Note: the PDK is modified. The flow below ran on ASAP7 with modified .lib files, in which the cells' delays, pin capacitances and power were randomly rescaled. The results are therefore not those of the original ASAP7. The other PDK files (.lef, .gds, wire RC) are unchanged.

$ cat config.mk
export PLATFORM = asap7
export DESIGN_NAME = fwd_hazard_unit
export DESIGN_NICKNAME = d
export VERILOG_FILES = /design/src/rtl/fwd_hazard_unit.sv
export SDC_FILE = /design/constraint.sdc
export NUM_CORES = 1
export LEC_CHECK = 0
export BUFFER_PORTS_ARGS = -buffer_cell BUFx2_ASAP7_75t_R
export CAP_MARGIN = 20
export CORE_ASPECT_RATIO = 0.7
export CORE_MARGIN = 1
export CORE_UTILIZATION = 58
export CORNER = TC
export CTS_CLUSTER_DIAMETER = 15
export CTS_CLUSTER_SIZE = 10
export DETAILED_ROUTE_END_ITERATION = 10
export GPL_TIMING_DRIVEN = 0
export PLACE_DENSITY_LB_ADDON = 0.05
export SYNTH_ARGS = -nofsm -noshare
export SYNTH_HDL_FRONTEND = slang
export SYNTH_SLANG_ARGS = --single-unit
export TC_NLDM_LIB_FILES = /design/modified/asap7sc7p5t_AO_RVT_TT_nldm_211120.lib /design/modified/asap7sc7p5t_INVBUF_RVT_TT_nldm_220122.lib /design/modified/asap7sc7p5t_OA_RVT_TT_nldm_211120.lib /design/modified/asap7sc7p5t_SIMPLE_RVT_TT_nldm_211120.lib /design/modified/asap7sc7p5t_SEQ_RVT_TT_nldm_220123.lib
$ cat constraint.sdc
# times in ps, capacitances in fF
create_clock -name clk -period 435 [get_ports clk]
set_input_delay 43.5 -clock clk [delete_from_list [all_inputs] [get_ports clk]]
set_output_delay 43.5 -clock clk [all_outputs]
set_load 2 [all_outputs]
$ cat src/rtl/fwd_hazard_unit.sv
// Operand-forwarding select generation and load-use hazard detection for the
// decode stage of the 4-stage pipeline; tracks EX and WB destination info.
module fwd_hazard_unit #(
  parameter int RA_W  = 4,
  parameter int CNT_W = 16
) (
  input  logic             clk,
  input  logic             rst_n,
  input  logic             id_valid,
  input  logic [RA_W-1:0]  id_rs_a,
  input  logic [RA_W-1:0]  id_rs_b,
  input  logic             id_use_a,
  input  logic             id_use_b,
  input  logic [RA_W-1:0]  id_rd,
  input  logic             id_wr_en,
  input  logic             id_is_load,
  input  logic             flush,
  output logic [1:0]       forward_a,
  output logic [1:0]       forward_b,
  output logic             stall,
  output logic [CNT_W-1:0] stall_count
);

  typedef enum logic {RUN = 1'b0, LDSTALL = 1'b1} state_t;

  state_t          state;
  logic            ex_v, ex_wr, ex_ld;
  logic [RA_W-1:0] ex_rd;
  logic            wb_v, wb_wr;
  logic [RA_W-1:0] wb_rd;
  logic            hazard;

  // A load in EX has no result yet, so it can only be forwarded once it reaches WB.
  function automatic logic [1:0] fwd_sel(
    input logic            use_x,
    input logic [RA_W-1:0] rs,
    input logic            exv,
    input logic            exw,
    input logic            exl,
    input logic [RA_W-1:0] exrd,
    input logic            wbv,
    input logic            wbw,
    input logic [RA_W-1:0] wbrd
  );
    if (use_x && exv && exw && !exl && (exrd == rs))
      return 2'd1;
    else if (use_x && wbv && wbw && (wbrd == rs))
      return 2'd2;
    else
      return 2'd0;
  endfunction

  function automatic logic [CNT_W-1:0] sat_inc(input logic [CNT_W-1:0] c);
    return (&c) ? c : c + CNT_W'(1);
  endfunction

  always_comb begin
    forward_a = fwd_sel(id_use_a, id_rs_a, ex_v, ex_wr, ex_ld, ex_rd, wb_v, wb_wr, wb_rd);
    forward_b = fwd_sel(id_use_b, id_rs_b, ex_v, ex_wr, ex_ld, ex_rd, wb_v, wb_wr, wb_rd);
    hazard    = id_valid && !flush && ex_v && ex_wr && ex_ld &&
                ((id_use_a && (ex_rd == id_rs_a)) || (id_use_b && (ex_rd == id_rs_b)));
    stall     = hazard && (state == RUN);
  end

  // ID -> EX -> WB stage advance, load-use FSM and stall counter
  always_ff @(posedge clk or negedge rst_n) begin
    if (!rst_n) begin
      ex_v        <= 1'b0;
      ex_rd       <= '0;
      ex_wr       <= 1'b0;
      ex_ld       <= 1'b0;
      wb_v        <= 1'b0;
      wb_rd       <= '0;
      wb_wr       <= 1'b0;
      state       <= RUN;
      stall_count <= '0;
    end else begin
      wb_v  <= ex_v;
      wb_rd <= ex_rd;
      wb_wr <= ex_wr;
      ex_v  <= id_valid && !stall && !flush;
      ex_rd <= id_rd;
      ex_wr <= id_wr_en;
      ex_ld <= id_is_load;
      case (state)
        RUN:     if (stall) state <= LDSTALL;
        LDSTALL: state <= RUN;
        default: state <= RUN;
      endcase
      if (stall) stall_count <= sat_inc(stall_count);
    end
  end

endmodule

$ cat asap7_excerpts/config.mk
# Excerpt of asap7/config.mk
# A value set with ?= is a default, which the design's own settings replace.
export DONT_USE_CELLS          = *x1p*_ASAP7* *xp*_ASAP7*
export DONT_USE_CELLS          += SDF* ICG*
export IO_PLACER_H             ?= M4
export IO_PLACER_V             ?= M5
export MIN_ROUTING_LAYER       ?= M2
export MIN_CLK_ROUTING_LAYER   ?= M4
export MAX_ROUTING_LAYER       ?= M7
$ cat asap7_excerpts/tech.lef
# Excerpt of asap7/lef/asap7_tech_1x_201209.lef
LAYER M1
  TYPE ROUTING ;
  DIRECTION VERTICAL ;
  PITCH 0.036 ;
  WIDTH 0.018 ;
END M1
LAYER M2
  TYPE ROUTING ;
  DIRECTION HORIZONTAL ;
  WIDTH 0.018 ;
  PITCH 0.045 0.036 ;
END M2
LAYER M3
  TYPE ROUTING ;
  DIRECTION VERTICAL ;
  PITCH 0.036 ;
  WIDTH 0.018 ;
END M3
LAYER M4
  TYPE ROUTING ;
  DIRECTION HORIZONTAL ;
  PITCH 0.048 ;
  WIDTH 0.024 ;
END M4
LAYER M5
  TYPE ROUTING ;
  DIRECTION VERTICAL ;
  PITCH 0.048 ;
  WIDTH 0.024 ;
END M5
LAYER M6
  TYPE ROUTING ;
  DIRECTION HORIZONTAL ;
  PITCH 0.064 ;
  WIDTH 0.032 ;
END M6
LAYER M7
  TYPE ROUTING ;
  DIRECTION VERTICAL ;
  PITCH 0.064 ;
  WIDTH 0.032 ;
  TYPE ROUTING ;
  DIRECTION VERTICAL ;
END M7
# Excerpt of asap7/lef/asap7sc7p5t_28_R_1x_220121a.lef
SITE asap7sc7p5t
  CLASS CORE ;
  SIZE 0.054 BY 0.270 ;
END asap7sc7p5t
$ cat asap7_excerpts/setRC.tcl
# Excerpt of asap7/setRC.tcl
# Resistance in kohm and capacitance in fF, per um of wire. Final timing uses extracted values instead.
set_layer_rc -layer M2 -resistance 4.62311E-02 -capacitance 1.84542E-01
set_layer_rc -layer M3 -resistance 3.63251E-02 -capacitance 1.53955E-01
set_layer_rc -layer M4 -resistance 2.03083E-02 -capacitance 1.89434E-01
set_layer_rc -layer M5 -resistance 1.93005E-02 -capacitance 1.71593E-01
set_layer_rc -layer M6 -resistance 1.18619E-02 -capacitance 1.76146E-01
set_layer_rc -layer M7 -resistance 1.25311E-02 -capacitance 1.47030E-01
set_wire_rc -signal -resistance 3.23151E-02 -capacitance 1.73323E-01
set_wire_rc -clock -resistance 5.13971E-02 -capacitance 1.44549E-01
$ cat asap7_excerpts/modified/cells.lib
/* modified .lib: these are not the original PDK's values */
/* Excerpt of the modified library that the flow read. Cells: for some kinds of gate, the type with
   the most instances after synthesis. Some cells of the worst setup path after synthesis are
   included. Delay tables are given for some arcs of that path, cut to the rows and columns near its
   slews and loads. Where several tables fit an arc's edges, the slowest sets its delay; tables that
   set no delay on this path are left out. The other tables are samples, cut to their first index
   points. Units and nominal conditions, the same in each file, are given once. Everything else is
   left out. */
/* /design/modified/asap7sc7p5t_AO_RVT_TT_nldm_211120.lib (modified) */
library (asap7sc7p5t_AO_RVT_TT_nldm_211120) {
  delay_model : table_lookup;
  capacitive_load_unit (1,ff);
  leakage_power_unit : "1pW";
  time_unit : "1ps";
  voltage_unit : "1V";
  nom_voltage : 0.7;
  lu_table_template (delay_template_7x7_x1) {
    variable_1 : input_net_transition;
    variable_2 : total_output_net_capacitance;
  }
  cell (AOI22x1_ASAP7_75t_R) {
    area : 0.1458;
    leakage_power () {
      value : 123.439;
    }
    pin (Y) {
      direction : output;
      function : "(!A1 * !B1) + (!A1 * !B2) + (!A2 * !B1) + (!A2 * !B2)";
      timing () {
        related_pin : "A1";
        timing_sense : negative_unate;
        timing_type : combinational;
        cell_rise (delay_template_7x7_x1) {
          index_1 ("5, 10, 20");
          index_2 ("0.72, 1.44");
          values ( \
            "6.31331, 7.84103", \
            "7.13756, 8.62814", \
            "8.88683, 10.388" \
          );
        }
      }
    }
    pin (A1) {
      direction : input;
      capacitance : 1.09268;
    }
    pin (A2) {
      direction : input;
      capacitance : 1.22958;
    }
    pin (B1) {
      direction : input;
      capacitance : 0.997004;
    }
    pin (B2) {
      direction : input;
      capacitance : 1.14378;
    }
  }
}
/* /design/modified/asap7sc7p5t_INVBUF_RVT_TT_nldm_220122.lib (modified) */
library (asap7sc7p5t_INVBUF_RVT_TT_nldm_211120) {
  lu_table_template (delay_template_7x7_x1) {
    variable_1 : input_net_transition;
    variable_2 : total_output_net_capacitance;
  }
  power_lut_template (power_template_7x7_x1) {
    variable_1 : input_transition_time;
    variable_2 : total_output_net_capacitance;
  }
  cell (BUFx2_ASAP7_75t_R) {
    area : 0.0729;
    leakage_power () {
      value : 53.2061;
    }
    pin (Y) {
      direction : output;
      function : "A";
      timing () {
        related_pin : "A";
        timing_sense : positive_unate;
        timing_type : combinational;
        cell_rise (delay_template_7x7_x1) {
          index_1 ("5, 10");
          index_2 ("1.44, 2.88, 5.76");
          values ( \
            "12.8543, 15.371, 19.9061", \
            "14.2036, 16.6675, 21.2857" \
          );
        }
      }
    }
    pin (A) {
      direction : input;
      capacitance : 0.55565;
    }
  }
  cell (INVx1_ASAP7_75t_R) {
    area : 0.04374;
    leakage_power () {
      value : 22.5099;
    }
    pin (Y) {
      direction : output;
      function : "!A";
      timing () {
        related_pin : "A";
        timing_sense : negative_unate;
        timing_type : combinational;
        cell_rise (delay_template_7x7_x1) {
          index_1 ("5, 10, 20");
          index_2 ("0.72, 1.44");
          values ( \
            "4.55872, 6.49523", \
            "5.74158, 7.66649", \
            "7.65151, 10.0773" \
          );
        }
      }
      internal_power () {
        related_pin : "A";
        rise_power (power_template_7x7_x1) {
          index_1 ("5, 10, 20");
          index_2 ("0.72, 1.44");
          values ( \
            "0.113066, 0.116024", \
            "0.1081, 0.110891", \
            "0.106359, 0.108124" \
          );
        }
      }
    }
    pin (A) {
      direction : input;
      capacitance : 0.805906;
    }
  }
}
/* /design/modified/asap7sc7p5t_OA_RVT_TT_nldm_211120.lib (modified) */
library (asap7sc7p5t_OA_RVT_TT_nldm_211120) {
  lu_table_template (delay_template_7x7_x1) {
    variable_1 : input_net_transition;
    variable_2 : total_output_net_capacitance;
  }
  cell (OAI21x1_ASAP7_75t_R) {
    area : 0.11664;
    leakage_power () {
      value : 72.8442;
    }
    pin (Y) {
      direction : output;
      function : "(!A1 * !A2) + (!B)";
      timing () {
        related_pin : "A1";
        timing_sense : negative_unate;
        timing_type : combinational;
        cell_rise (delay_template_7x7_x1) {
          index_1 ("5, 10, 20");
          index_2 ("0.72, 1.44, 2.88");
          values ( \
            "8.05865, 10.2815, 14.693", \
            "9.24191, 11.4871, 15.9264", \
            "11.6963, 14.0579, 18.5128" \
          );
        }
      }
    }
    pin (A1) {
      direction : input;
      capacitance : 1.12352;
    }
    pin (A2) {
      direction : input;
      capacitance : 0.962022;
    }
    pin (B) {
      direction : input;
      capacitance : 1.2632;
    }
  }
}
/* /design/modified/asap7sc7p5t_SIMPLE_RVT_TT_nldm_211120.lib (modified) */
library (asap7sc7p5t_SIMPLE_RVT_TT_nldm_211120) {
  lu_table_template (delay_template_7x7_x1) {
    variable_1 : input_net_transition;
    variable_2 : total_output_net_capacitance;
  }
  power_lut_template (power_template_7x7_x1) {
    variable_1 : input_transition_time;
    variable_2 : total_output_net_capacitance;
  }
  cell (AND5x1_ASAP7_75t_R) {
    area : 0.11664;
    leakage_power () {
      value : 37.8392;
    }
    pin (Y) {
      direction : output;
      function : "(A * B * C * D * E)";
      timing () {
        related_pin : "A";
        timing_sense : positive_unate;
        timing_type : combinational;
        cell_rise (delay_template_7x7_x1) {
          index_1 ("5, 10, 20");
          index_2 ("5.76, 11.52, 23.04");
          values ( \
            "50.1082, 71.5225, 113.081", \
            "51.1182, 72.5198, 114.115", \
            "53.2183, 74.6501, 116.215" \
          );
        }
      }
    }
    pin (A) {
      direction : input;
      capacitance : 0.541227;
    }
    pin (B) {
      direction : input;
      capacitance : 0.491045;
    }
    pin (C) {
      direction : input;
      capacitance : 0.490071;
    }
    pin (D) {
      direction : input;
      capacitance : 0.491582;
    }
    pin (E) {
      direction : input;
      capacitance : 0.530275;
    }
  }
  cell (NAND2x1_ASAP7_75t_R) {
    area : 0.08748;
    leakage_power () {
      value : 44.7054;
    }
    pin (Y) {
      direction : output;
      function : "(!A) + (!B)";
      timing () {
        related_pin : "A";
        timing_sense : negative_unate;
        timing_type : combinational;
        cell_rise (delay_template_7x7_x1) {
          index_1 ("5, 10, 20");
          index_2 ("0.72, 1.44");
          values ( \
            "5.70741, 7.33772", \
            "6.65088, 8.3347", \
            "8.66289, 10.315" \
          );
        }
      }
    }
    pin (A) {
      direction : input;
      capacitance : 1.26743;
    }
    pin (B) {
      direction : input;
      capacitance : 1.26762;
    }
  }
  cell (NOR2x1_ASAP7_75t_R) {
    area : 0.08748;
    leakage_power () {
      value : 37.7489;
    }
    pin (Y) {
      direction : output;
      function : "(!A * !B)";
      timing () {
        related_pin : "A";
        timing_sense : negative_unate;
        timing_type : combinational;
        cell_rise (delay_template_7x7_x1) {
          index_1 ("5, 10, 20");
          index_2 ("0.72, 1.44");
          values ( \
            "8.45149, 11.0064", \
            "9.82071, 12.3957", \
            "11.9946, 14.86" \
          );
        }
      }
    }
    pin (A) {
      direction : input;
      capacitance : 1.31178;
    }
    pin (B) {
      direction : input;
      capacitance : 1.33251;
    }
  }
  cell (OR3x1_ASAP7_75t_R) {
    area : 0.08748;
    pin (Y) {
      direction : output;
      function : "(A) + (B) + (C)";
      timing () {
        related_pin : "B";
        timing_sense : positive_unate;
        timing_type : combinational;
        cell_fall (delay_template_7x7_x1) {
          index_1 ("10, 20, 40");
          index_2 ("1.44, 2.88, 5.76");
          values ( \
            "26.3681, 31.2371, 39.6773", \
            "28.3336, 33.1998, 41.6413", \
            "32.0433, 36.9494, 45.4184" \
          );
        }
      }
    }
    pin (A) {
      direction : input;
      capacitance : 0.739386;
    }
    pin (B) {
      direction : input;
      capacitance : 0.691328;
    }
    pin (C) {
      direction : input;
      capacitance : 0.691685;
    }
  }
  cell (OR3x2_ASAP7_75t_R) {
    area : 0.10206;
    pin (Y) {
      direction : output;
      function : "(A) + (B) + (C)";
      timing () {
        related_pin : "C";
        timing_sense : positive_unate;
        timing_type : combinational;
        cell_fall (delay_template_7x7_x1) {
          index_1 ("10, 20");
          index_2 ("2.88, 5.76, 11.52");
          values ( \
            "33.0644, 38.473, 47.5497", \
            "34.7259, 40.1619, 49.2304" \
          );
        }
      }
    }
    pin (A) {
      direction : input;
      capacitance : 0.739325;
    }
    pin (B) {
      direction : input;
      capacitance : 0.68889;
    }
    pin (C) {
      direction : input;
      capacitance : 0.725588;
    }
  }
  cell (OR4x1_ASAP7_75t_R) {
    area : 0.10206;
    leakage_power () {
      value : 47.0783;
    }
    pin (Y) {
      direction : output;
      function : "(A) + (B) + (C) + (D)";
    }
    pin (A) {
      direction : input;
      capacitance : 0.745219;
    }
    pin (B) {
      direction : input;
      capacitance : 0.689819;
    }
    pin (C) {
      direction : input;
      capacitance : 0.684721;
    }
    pin (D) {
      direction : input;
      capacitance : 0.70904;
    }
  }
  cell (TIEHIx1_ASAP7_75t_R) {
    area : 0.04374;
    leakage_power () {
      value : 0.491026;
    }
    pin (H) {
      direction : output;
      function : "1";
    }
  }
  cell (XNOR2x1_ASAP7_75t_R) {
    area : 0.17496;
    pin (Y) {
      direction : output;
      function : "(A * B) + (!A * !B)";
      timing () {
        related_pin : "B";
        timing_sense : negative_unate;
        timing_type : combinational;
        when : "!A";
        cell_rise (delay_template_7x7_x1) {
          index_1 ("10, 20, 40");
          index_2 ("0.72, 1.44, 2.88");
          values ( \
            "7.59185, 9.52268, 13.2827", \
            "9.22231, 11.2851, 15.0434", \
            "11.5801, 14.0301, 18.3662" \
          );
        }
      }
    }
    pin (A) {
      direction : input;
      capacitance : 1.65632;
    }
    pin (B) {
      direction : input;
      capacitance : 1.65282;
    }
  }
  cell (XOR2x2_ASAP7_75t_R) {
    area : 0.16038;
    leakage_power () {
      value : 95.718;
    }
    pin (Y) {
      direction : output;
      function : "(A * !B) + (!A * B)";
      internal_power () {
        related_pin : "B";
        when : "!A";
        rise_power (power_template_7x7_x1) {
          index_1 ("5, 10");
          index_2 ("1.44, 2.88");
          values ( \
            "0.186175, 0.191998", \
            "0.183541, 0.189684" \
          );
        }
      }
    }
    pin (A) {
      direction : input;
      capacitance : 1.00371;
    }
    pin (B) {
      direction : input;
      capacitance : 1.05951;
    }
  }
}
/* /design/modified/asap7sc7p5t_SEQ_RVT_TT_nldm_220123.lib (modified) */
library (asap7sc7p5t_SEQ_RVT_TT_nldm_220123) {
  lu_table_template (delay_template_7x7) {
    variable_1 : input_net_transition;
    variable_2 : total_output_net_capacitance;
  }
  power_lut_template (passive_power_template_7x1) {
    variable_1 : input_transition_time;
  }
  cell (DFFASRHQNx1_ASAP7_75t_R) {
    area : 0.37908;
    leakage_power () {
      value : 207.76;
    }
    pin (QN) {
      direction : output;
      function : "IQN";
      timing () {
        related_pin : "CLK";
        timing_sense : non_unate;
        timing_type : rising_edge;
        cell_fall (delay_template_7x7) {
          index_1 ("5, 10");
          index_2 ("2.88, 5.76, 11.52");
          values ( \
            "57.8058, 69.355, 87.9436", \
            "59.293, 70.8421, 89.4348" \
          );
        }
      }
    }
    pin (CLK) {
      direction : input;
      capacitance : 0.624914;
      internal_power () {
        when : "(!D * !RESETN * !SETN * !QN)";
        rise_power (passive_power_template_7x1) {
          index_1 ("5, 10");
          values ( \
            "0.275024, 0.272031" \
          );
        }
      }
    }
    pin (D) {
      direction : input;
      capacitance : 0.758267;
    }
    pin (RESETN) {
      direction : input;
      capacitance : 0.998717;
    }
    pin (SETN) {
      direction : input;
      capacitance : 1.45726;
    }
    ff (IQN,IQNN) {
      clear : "!SETN";
      clocked_on : "CLK";
      next_state : "!D";
      preset : "!RESETN";
    }
  }
}
# results with the modified .lib
== Use of the excerpt's cells after synthesis ==
{| class="wikitable"
|+ Instances and area
! cell type !! count !! area of all instances (um^2)
|-
| DFFASRHQNx1 || 30 || 11.372
|-
| INVx1 || 27 || 1.181
|-
| XOR2x2 || 14 || 2.245
|-
| OR4x1 || 10 || 1.021
|-
| OR3x1 || 8 || 0.700
|-
| AND5x1 || 4 || 0.467
|-
| NOR2x1 || 4 || 0.350
|-
| OAI21x1 || 3 || 0.350
|-
| NAND2x1 || 3 || 0.262
|-
| BUFx2 || 3 || 0.219
|-
| XNOR2x1 || 1 || 0.175
|-
| AOI22x1 || 1 || 0.146
|-
| OR3x2 || 1 || 0.102
|-
| TIEHIx1 || 1 || 0.044
|-
| other types (10) || 26 || 3.353
|-
| total || 136 || 21.987
|}

== Worst setup path after synthesis, arc by arc ==
No wires, ideal clock.

* Kind: flip-flop to flip-flop
* Launch clock arrival: 0.0 ps

{| class="wikitable"
|+ Arc by arc
! cell type !! timing arc !! edges !! input transition (ps) !! load capacitance (fF) !! cell delay (ps)
|-
| DFFASRHQNx1 || CLK to QN || rise to fall || 0.0 || 4.62 || 63.3
|-
| OR5x1 || B to Y || fall to fall || 42.3 || 1.41 || 43.1
|-
| OR3x2 || C to Y || fall to fall || 17.8 || 5.74 || 39.8
|-
| OR3x1 || B to Y || fall to fall || 23.9 || 2.09 || 31.3
|-
| OR4x1 || D to Y || fall to fall || 17.4 || 2.11 || 37.9
|-
| OR4x1 || D to Y || fall to fall || 19.5 || 1.65 || 36.5
|-
| XNOR2x1 || B to Y || fall to rise || 17.0 || 0.76 || 8.8
|}

* Data arrival time: 260.7 ps
* Required time: 417.6 ps
* Slack: 156.9 ps

# results with the modified .lib
==> flow_metrics.env <==
export IMPL_fp_coreArea_um2=35.43
export IMPL_start_util=0.6206
export IMPL_worstSetupStartpointType="register"
export IMPL_wirelength_um=410
export IMPL_cp_slowest_stage_delay_ps=74
export IMPL_seq_area_frac_synth=0.5172
export IMPL_multiInputGateArea_um2=9.171
export IMPL_io_buffers=40
export IMPL_crit_slowest_cell="DFFASRHQNx1"
export IMPL_path_cells="OR5x1 > OR3x2 > OR3x1 > OR4x1 > OR4x1 > XNOR2x1"
export IMPL_r2r_slack_ps=137
export IMPL_drv_cap=0
export IMPL_placed_cells=241
export IMPL_seq_area_um2=11.37
export IMPL_fin_crit_sh=0.6841
export IMPL_fmax_mhz=3361
export IMPL_cts_resized=0
export IMPL_min_path_cells=2
export IMPL_worst_slew_pin_slew_ps=125.9
export IMPL_timing_rr_end="stall_count[14]$_DFFE_PN0P_"
export IMPL_finalClockSkew_ps=3.851
export IMPL_h_tree_depth=2
export IMPL_vias_per_cell=6.176
export IMPL_place_congestion=0.5628
export IMPL_cts_sinks=30
export IMPL_rsz0062_at_grt="false"
export IMPL_yosys_warnings=1
export IMPL_synth_top_area_cell="DFFASRHQNx1"
export IMPL_layout_drive_gt1_share=0.4110
export IMPL_cts_buffers_inserted=5
export IMPL_finalSetupViolCount=0
export IMPL_cts_root_buffer="BUFx2"
export IMPL_grt_util_all_layers=0.08051
export IMPL_syn_avg_cell_area_um2=0.1617
export IMPL_power_uw=159.0
export IMPL_max_slew_margin_rel=0.6065
export IMPL_synthTopCellsByArea="DFFASRHQNx1 52%, XOR2x2 10%, XNOR2x2 8.8%"
export IMPL_wl_per_cell_um=1.608
export IMPL_crit_top_cell="OR4x1"
export IMPL_fin_util=0.8033
export IMPL_cp_depth=6
export IMPL_design_area_um2=28.46
export IMPL_fin_setup_tns_ps=0
export IMPL_cpLargestDelayFamily="simple AND/OR/NAND/NOR gates"
export IMPL_p_per_area_mw_per_mm2=5587
export IMPL_fin_nets=238
export IMPL_drc=0
export IMPL_grt_max_degree=31
export IMPL_ios=41
export IMPL_ff2ff_path_depth=6
export IMPL_worstSetupEndpointType="register"
export IMPL_cp_endpoint="stall_count[14]$_DFFE_PN0P_"
export IMPL_postSynthCellCount=136
export IMPL_fillCellCount=176
export IMPL_status="finished, final reports clean"
export IMPL_path_buf_inv=0
export IMPL_ys_ff_latch=30
export IMPL_rows=18
export IMPL_drtIter0Drc=14
export IMPL_crit_path_start="stall_count[2]$_DFFE_PN0P_"
export IMPL_vdd_drop_max_mv=1.995
export IMPL_fp_dieW_um=9.358
export IMPL_antenna_diode_count=0
export IMPL_overflow=0
export IMPL_cts_setup_buffers=0
export IMPL_hpwl_um=318.2
export IMPL_max_clock_path_buffers=2
export IMPL_dieArea_um2=66.92
export IMPL_cts_tree="built"
export IMPL_hold_viol=0
export IMPL_cts_clk_slew_worst_paths_ps=27
export IMPL_synth_cell_types=24
export IMPL_clk_latency_ps=39
export IMPL_instances_no_fill=255
export IMPL_synthDominantCellAreaShare=0.5172
export IMPL_drtAntennaViolNets=0
export IMPL_vias=1575
export IMPL_crit_arrival_ps=322
export IMPL_syn_cell_area_um2=21.99
export IMPL_maxSlewViolCount=0
export IMPL_area_growth_pct=29.44
export IMPL_dpl_cell_area_um2=27.22
export IMPL_min_period_ps=297.6
export IMPL_hold_buffers=0
export IMPL_grt_pass1_wl_um=677
export IMPL_grt_pass1_vias=1559
export IMPL_p_leak_uw=0.01032
export IMPL_min_path_type="in -> reg"
export IMPL_path_class="reg -> reg"
export IMPL_drtPass1Iterations=2
export IMPL_fp_dieH_um=7.151
export IMPL_cp_max_fo=6
export IMPL_r2r_start="stall_count[2]$_DFFE_PN0P_"
export IMPL_required_ps=460
-- cell families (layout without fill, tap and decap cells) --
family                 count (synthesis)  count (layout)  share of synthesized area
XOR/XNOR                              27              27                     0.1976
AND/OR/NAND/NOR                       41              41                     0.1824
other                                  1              30                   0.001989
AO/OA/AOI/OAI                          7               7                    0.03714
buffers and inverters                 30              84                    0.06366
flip-flops                            30              30                     0.5172
-- through the flow --
| stage | setup WS [ps] | hold WS, ps |
|---|---|---|
| finish | 137.4 | 12.71 |
| CTS | 140.1 | 0.1338 |
| global placement | 148.4 | 46.64 |
| floorplan | 156.9 | 25.30 |
| global route | 132.9 | 9.443 |
| detailed placement | 145.3 | 46.70 |
-- worst register-to-register path: cells and delay by family (launching register included) --
family           cells  stage delay, ps
AND/OR/NAND/NOR      5             200
XOR/XNOR             1              10
flip-flops           1              74
-- registers in the layout, summed over array words and instances (netlist names) --
name / cells
wb_wr: 1
ex_wr: 1
ex_v: 1
wb_rd: 4
state: 1
wb_v: 1
ex_ld: 1
ex_rd: 4
stall_count: 16
-- metal layers --
layer	part of all wire	wire length (um)	GRT usage
M2	0.33	135	0.1494
M6	0	0	0
M3	0.50	204	0.1699
M7	0	0	0
M5	0.061	25	0.04125
M4	0.11	45	0.03609
-- worst min-delay path by stage --
stage	startpoint	to	slack [ps]
2_1_floorplan	rst_n	ex_ld$_DFF_PN0_	25
3_3_place_gp	id_rd[0]	ex_rd[0]$_DFF_PN0_	47
3_5_place_dp	id_rd[3]	ex_rd[3]$_DFF_PN0_	47
4_1_cts	id_rd[3]	ex_rd[3]$_DFF_PN0_	0.1
5_1_grt	id_rd[3]	ex_rd[3]$_DFF_PN0_	9
6_report	id_rd[3]	ex_rd[3]$_DFF_PN0_	13
-- layout by cell type, fill, tap and decap left out, drive strengths merged --
master     instances
DFFASRHQN         30
AND5               4
AOI22              1
XOR2              14
AND2               2
NAND2              3
OR3                9
OR4               11
NOR3               1
AND4               1
NOR2               4
OA21               2
XNOR2             13
TIEHI             30
BUF               57
OAI21              3
AOI21              1
INV               27
OR2                1
AND3               4
OR5                1
-- cell usage after synthesis (all sizes together) --
cell,n
XNOR2,13
AND4,1
DFFASRHQN,30
NAND2,3
AND5,4
OR4,11
OA21,2
AND3,4
AOI22,1
NOR2,4
OR2,1
BUF,3
OR5,1
AND2,2
OAI21,3
AOI21,1
INV,27
XOR2,14
TIEHI,1
OR3,9
NOR3,1
-- power breakdown --
group	internal [uW]	switching, uW
Combinational	11.7	10.6
Sequential	60.5	2.30
Clock	39.6	34.2
-- area by class of cell --
cell class,instances,area share
sequential,30,0.3996
multi-input combinational,75,0.3222
timing repair buffer,46,0.1178
tie,30,0.04611
inverter,27,0.04150
tap,36,0.03689
clock buffer,8,0.02818
buffer,3,0.007684
(Power assumes the default switching activity.)
